===== src/rtl/serial_add_ctrl.sv =====
// serial_add_ctrl: valid/ready wrapped bit-serial adder, LSB-first, one bit per clock
module serial_add_ctrl #(
   parameter int WIDTH = 8
) (
   input  logic             clk,
   input  logic             rst_n,
   input  logic             in_valid,
   output logic             in_ready,
   input  logic [WIDTH-1:0] a,
   input  logic [WIDTH-1:0] b,
   input  logic             cin,
   output logic             out_valid,
   input  logic             out_ready,
   output logic [WIDTH-1:0] sum,
   output logic             cout,
   output logic             busy
);
   localparam int CW = (WIDTH > 1) ? $clog2(WIDTH) : 1;
   typedef enum logic [1:0] {IDLE, RUN, DONE} state_t;
   state_t           r_state, w_next;
   logic [WIDTH-1:0] r_a, r_b, r_res, r_sum, w_res;
   logic [CW-1:0]    r_cnt;
   logic             r_carry, r_cout, w_s, w_c, w_last;
   assign w_s    = r_a[0] ^ r_b[0] ^ r_carry;
   assign w_c    = (r_a[0] & r_b[0]) | (r_a[0] & r_carry) | (r_b[0] & r_carry);
   assign w_res  = (r_res >> 1) | (WIDTH'(w_s) << (WIDTH - 1));
   assign w_last = r_cnt == CW'(WIDTH - 1);
   always_comb begin
      w_next = r_state;
      case (r_state)
         IDLE:    w_next = in_valid ? RUN : IDLE;
         RUN:     w_next = w_last ? DONE : RUN;
         DONE:    w_next = out_ready ? IDLE : DONE;
         default: w_next = IDLE;
      endcase
   end
   always_ff @(posedge clk or negedge rst_n) begin
      if (!rst_n) begin
         r_state <= IDLE;
         r_a     <= '0;
         r_b     <= '0;
         r_res   <= '0;
         r_sum   <= '0;
         r_cout  <= 1'b0;
         r_carry <= 1'b0;
         r_cnt   <= '0;
      end else begin
         r_state <= w_next;
         if (r_state == IDLE && in_valid) begin
            r_a     <= a;
            r_b     <= b;
            r_carry <= cin;
            r_cnt   <= '0;
         end
         if (r_state == RUN) begin
            r_a     <= r_a >> 1;
            r_b     <= r_b >> 1;
            r_carry <= w_c;
            r_res   <= w_res;
            r_cnt   <= r_cnt + 1'b1;
            if (w_last) begin
               r_sum  <= w_res;
               r_cout <= w_c;
            end
         end
      end
   end
   assign in_ready  = r_state == IDLE;
   assign out_valid = r_state == DONE;
   assign busy      = r_state != IDLE;
   assign sum       = r_sum;
   assign cout      = r_cout;
endmodule


===== config.mk =====
export PLATFORM = asap7
export DESIGN_NAME = serial_add_ctrl
export DESIGN_NICKNAME = d
export VERILOG_FILES = /design/src/rtl/serial_add_ctrl.sv
export SDC_FILE = /design/constraint.sdc
export NUM_CORES = 1
export LEC_CHECK = 0
export BUFFER_PORTS_ARGS = -buffer_cell BUFx2_ASAP7_75t_R
export CAP_MARGIN = 20
export CORE_MARGIN = 1
export CORE_UTILIZATION = 51
export CORNER = BC
export DETAILED_ROUTE_END_ITERATION = 8
export PLACE_DENSITY = 0.77
export SYNTH_ARGS = -nofsm -noshare
export SYNTH_HDL_FRONTEND = slang
export SYNTH_SLANG_ARGS = --single-unit

===== constraint.sdc =====
# times in ps, capacitances in fF
create_clock -name clk -period 140 [get_ports clk]
set_input_delay 7 -clock clk [delete_from_list [all_inputs] [get_ports clk]]
set_output_delay 7 -clock clk [all_outputs]
set_load 0.5 [all_outputs]

# ---- Word-level counts from Yosys, hierarchy flattened
# Cells that the tools add are included.
dict set report totals {
  ramBits 0
  latchBits 0
  n_memories 0
  input_bits 21
  regBits 39
  word_cells 37
  rom_bits 0
  output_inout_bits 12
}
dict set report classes {
  multipliers 0
  addsub 1
  n_eq_ne 3
  mux 12
  shifts 0
  n_bitwise 8
  n_reduce_logical 5
  div_mod_pow 0
  n_lt_le_gt_ge 0
}
# operator n
set ops {}
lappend ops {{$mux 8} 4}
lappend ops {{$or 7x8->8} 1}
lappend ops {{$mux 3} 2}
lappend ops {{$pmux 2 s3} 1}
lappend ops {{$mux 2} 2}
lappend ops {{$reduce_bool 2->1} 2}
lappend ops {{$add 3x1->3 const B} 1}
lappend ops {{$and 1x1->1} 3}
lappend ops {{$eq 3x3->1 const B} 1}
lappend ops {{$mux 1} 3}
lappend ops {{$eq 2x1->1 const B} 1}
lappend ops {{$eq 2x2->1 const B} 1}
lappend ops {{$logic_not 2->1} 1}
lappend ops {{$or 1x1->1} 2}
lappend ops {{$reduce_and 2->1} 1}
lappend ops {{$xor 1x1->1} 2}
lappend ops {{$logic_and 1x1->1} 1}

# ---- Depth between registers and ports, before layout
dict set report logic_depth {
  ltp_word 4
  mapped_depth 5
  depth_no_buf 4
}

# ---- Worst setup path after synthesis
# No wires, ideal clock.
dict set report synth_timing {
  kind {reg-to-reg}
  startpoint {reg r_state[0]}
  endpoint {reg r_sum[7] (netlist: sum[7])}
  path_buffers 2
  t_required_ps 125.4
  t_arrival_ps 135.4
  synth_period_minus_slack_ps 150.0
  setup_slack_ps -10.0
  stages_incl_launch_ff 6
  setup_ps 14.6
  path_cell_list {DFFASRHQNx1 INVx2 AND5x2 BUFx12f BUFx12f OA21x2}
}
dict set report synth_via {
  elab_chain_cells 2
}
# element line_no
set synth_rtl {}
lappend synth_rtl {{from (decl)} 20} ;# state_t r_state, w_next;
lappend synth_rtl {{from (signal assigned)} 48} ;# r_state <= w_next;
lappend synth_rtl {{$eq 2x1->1} 55} ;# if (r_state == RUN) begin
lappend synth_rtl {{$reduce_and 2->1 (no line)} --}
lappend synth_rtl {{to (signal assigned)} 62} ;# r_sum <= w_res;
lappend synth_rtl {{to (decl)} 21} ;# logic [WIDTH-1:0] r_a, r_b, r_res, r_sum, w_res;
# No other way between the ends.
# A chain may end at the register's enable or synchronous reset.

# ---- Worst setup path after layout
dict set report layout_timing {
  startpoint {reg r_state[1]}
  endpoint {reg r_sum[1] (netlist: sum[1])}
}
# Same word-level chain as after synthesis.

==> metrics <==
pwr dens=53320 nW/µm²; crit start category=flop; Slew Viols, Final=0; P&R area growth vs syn=46.61%; FP Rows=25; CTS sink cnt=38; Final Wtd Congestion=0.5256; Simple-Gate Fraction of Synth Area=0.1098; finished layout cell area=37.19 µm²; CP arrival=179 ps; Post-Route WL=550 µm; synthesized flop and latch total=38; final setup violation count=40; CP delay by family, top=flip-flops; TritonCTS buffer count=5; Internal=1293 µW; Die ar.=81.94 µm²; worst vdd ir=10890 µV; post-synthesis sequential area ratio=0.5678; crit-path max cell delay=50 ps; Tot Pwr=1983 µW; PnR worst setup slack=-12.89 ps; combinational share of power=0.524; Reg clk slew, reported paths=24 ps; Area after DPL=31.07 µm²; Worst Hold Class=input port to flop; Multi-input gate area=9.098 µm²; Ys Warns=1; clk buf depth=2; Sequential Power Share=0.380; FF-to-FF End=sum[1]; estimated wirelength of the detail-placed design=305.4 µm; IO Count=33; NetSw=690.1 µW; crit-path max FO=5; crit path capture=sum[1]; largest net degree at the start of global routing=39; reg2reg path depth=5; DRC Markers=0; endpoints failing hold=0; Via density=5.991; vias in the first global route=1907; fmax=6540 MHz; Slew @ Worst Pin=136.0 ps; adder-cell share of the synthesized area=0.008046; Sw Ratio=0.3480; CP Class=flop to flop; Reg2Reg Setup Slack=-13 ps; Worst-Skew Late Latency=38 ps; router iterations before antenna repair=4; Critical Path RT=166 ps; Worst path slowest cell=DFFASRHQNx1; I/O Buffers=32; Mapped Area=25.37 µm²; outcome=complete, but fails checks; crit path time final=152.9 ps; CTS tree=built; M4 routed WL=64 µm; Post-DRT Antenna Nets=0; GRT Util Overall=0.08901; H-Tree Depth=2; clk root buf=BUFx2; main combinational cell family by area after synthesis=compound AO/OA/AOI/OAI gates; Crit path depth=5; storage element area=14.41 µm²; average size of a mapped cell=0.1691 µm²; grt total ovfl=0; buffers and inverters on the worst path=2; Layout fillers=217; initial core utilization=0.5354; wire per inst=1.622 µm; first-pass GRT wire length=890 µm; failing checks=negative setup slack; WL M2=176 µm; max_cap viols=0; Chip Width=9.052 µm; post-synthesis instance total=150; xor-xnor portion of the synthesized cell area=0; Final Skew=3.034 ps; drt initial violations=46; worst-path cell chain=BUFx3 > AND5x2 > BUFx6f > NAND2x1 > OA21x2; antenna cells=0; crit path capture type=flop; Via Count=2031; M3 routed WL=289 µm; fin util=0.7849; CP Launch Point=r_state[1]; P_leak=0.01922 µW; die height=9.052 µm; Compound-Gate Fraction of Synth Area=0.2092; Distinct cells, synth=26; Placeable Area=47.39 µm²; Clk pwr share=0.096; Worst R2R Start=r_state[1]; Slew headroom=0.5751; fin nets=311; period utilisation layout=1.092; share of cells above drive strength 1=0.5260; RSZ-0062 raised after global routing=true
[sequential cells by signal, indices dropped and copies added, names as in the netlist]
signal   flops
r_a          8
r_b          8
sum          8
r_res        7
r_cnt        3
r_state      2
cout         1
r_carry      1
[through the flow]
step           setup slack [ps]  hold slack [ps]  TNS [ps]  std cells
2_1_floorplan            -10.03           -9.904    -100.3        187
3_3_place_gp             -10.10            24.00    -28.85        274
5_1_grt                  -17.22            3.074    -458.8        339
6_report                 -12.89            4.965    -299.7        339
4_1_cts                  -9.252          0.04544    -180.8        333
3_5_place_dp             -9.223            24.18    -45.10        274
[logic make-up after synthesis]
family / Yosys count
compound gates: 40
fa+ha+maj: 1
other cells: 1
flops: 38
buf+inv: 42
simple gates: 28
[routing by layer]
layer | vias to the layer above | global-route usage | share of wire
M3 | 148 | 0.1906 | 0.53
M2 | 1106 | 0.1861 | 0.32
M1 | 750 | - | -
M6 | 0 | 0 | 0
M5 | 0 | 0.02922 | 0.036
M7 | - | 0 | 0
M4 | 27 | 0.02844 | 0.12
[synthesized netlist by cell type, drive strengths merged]
master     number  area (µm²)
AND5            1      0.2916
AND2            2      0.2333
AO222          15       2.624
FA              1      0.2041
OR3             2      0.1750
OR2             2      0.1750
AO21            4      0.3645
BUF             9       1.166
NAND2          10      0.9331
AND3           10      0.8894
NOR2            1     0.08748
OAI21           2      0.2333
INV            33       1.458
AO32            2      0.2333
AOI21           8      0.9331
TIEHI           1     0.04374
OA21            9      0.9185
DFFASRHQN      38       14.41
[how the worst min path moves through the flow]
stage	start	to	slack, ps	cells after the start
floorplan	rst_n	cout	-10	0
global placement	b[7]	r_b[7]	24	2
detailed placement	a[7]	r_a[7]	24	2
CTS	in_valid	r_a[7]	0.05	3
global route	a[7]	r_a[7]	3	4
finish	a[7]	r_a[7]	5	4
[power groups by stage]
| stage | Clock (µW) | Sequential (µW) | Combinational (µW) |
|---|---|---|---|
| floorplan | 0 | 749 | 642 |
| global placement | 0 | 753 | 816 |
| detailed placement | 0 | 757 | 824 |
| CTS | 189 | 742 | 976 |
| global route | 203 | 762 | 1080 |
| finish | 191 | 753 | 1040 |
[final cells by class]
| class | count | share of cell area |
|---|---|---|
| repair buffers | 102 | 0.2301 |
| multi-input cells | 71 | 0.2446 |
| clock buffers | 7 | 0.01372 |
| well taps | 50 | 0.03920 |
| inverters | 33 | 0.04038 |
| tie cells | 38 | 0.04469 |
| flip-flops and latches | 38 | 0.3873 |
[tightest hold or removal path, stage by stage]
cell and delay (ps):
BUFx2 10, BUFx2 12, BUFx2 12, AO32x1 16
[cells in the final DEF, fill, tap and decap left out, types with 2 or more instances in the layout]
master,instances
AO222x2,15
AO21x1,3
NAND2x1,5
OR3x1,2
BUFx6f,11
BUFx2,76
AND3x4,2
INVx1,29
AND3x1,9
AND2x4,3
INVx2,4
AO32x1,2
OAI21x1,2
DFFASRHQNx1,38
BUFx3,22
TIEHIx1,38
OA21x2,9
NAND2x2,5
AOI21x1,8
OR2x2,2
[what timing repair did]
| item | in CTS | in global routing |
|---|---|---|
| setup buffers | 10 | 3 |
| setup endpoints to repair | 34 | 40 |
| gates resized for setup | 18 | 12 |
| hold endpoints to repair | 56 | 4 |
| hold buffers | 38 | 2 |
| pin swaps | 4 | 21 |
| gates cloned | 4 | 1 |
(Power assumes the default switching activity.)
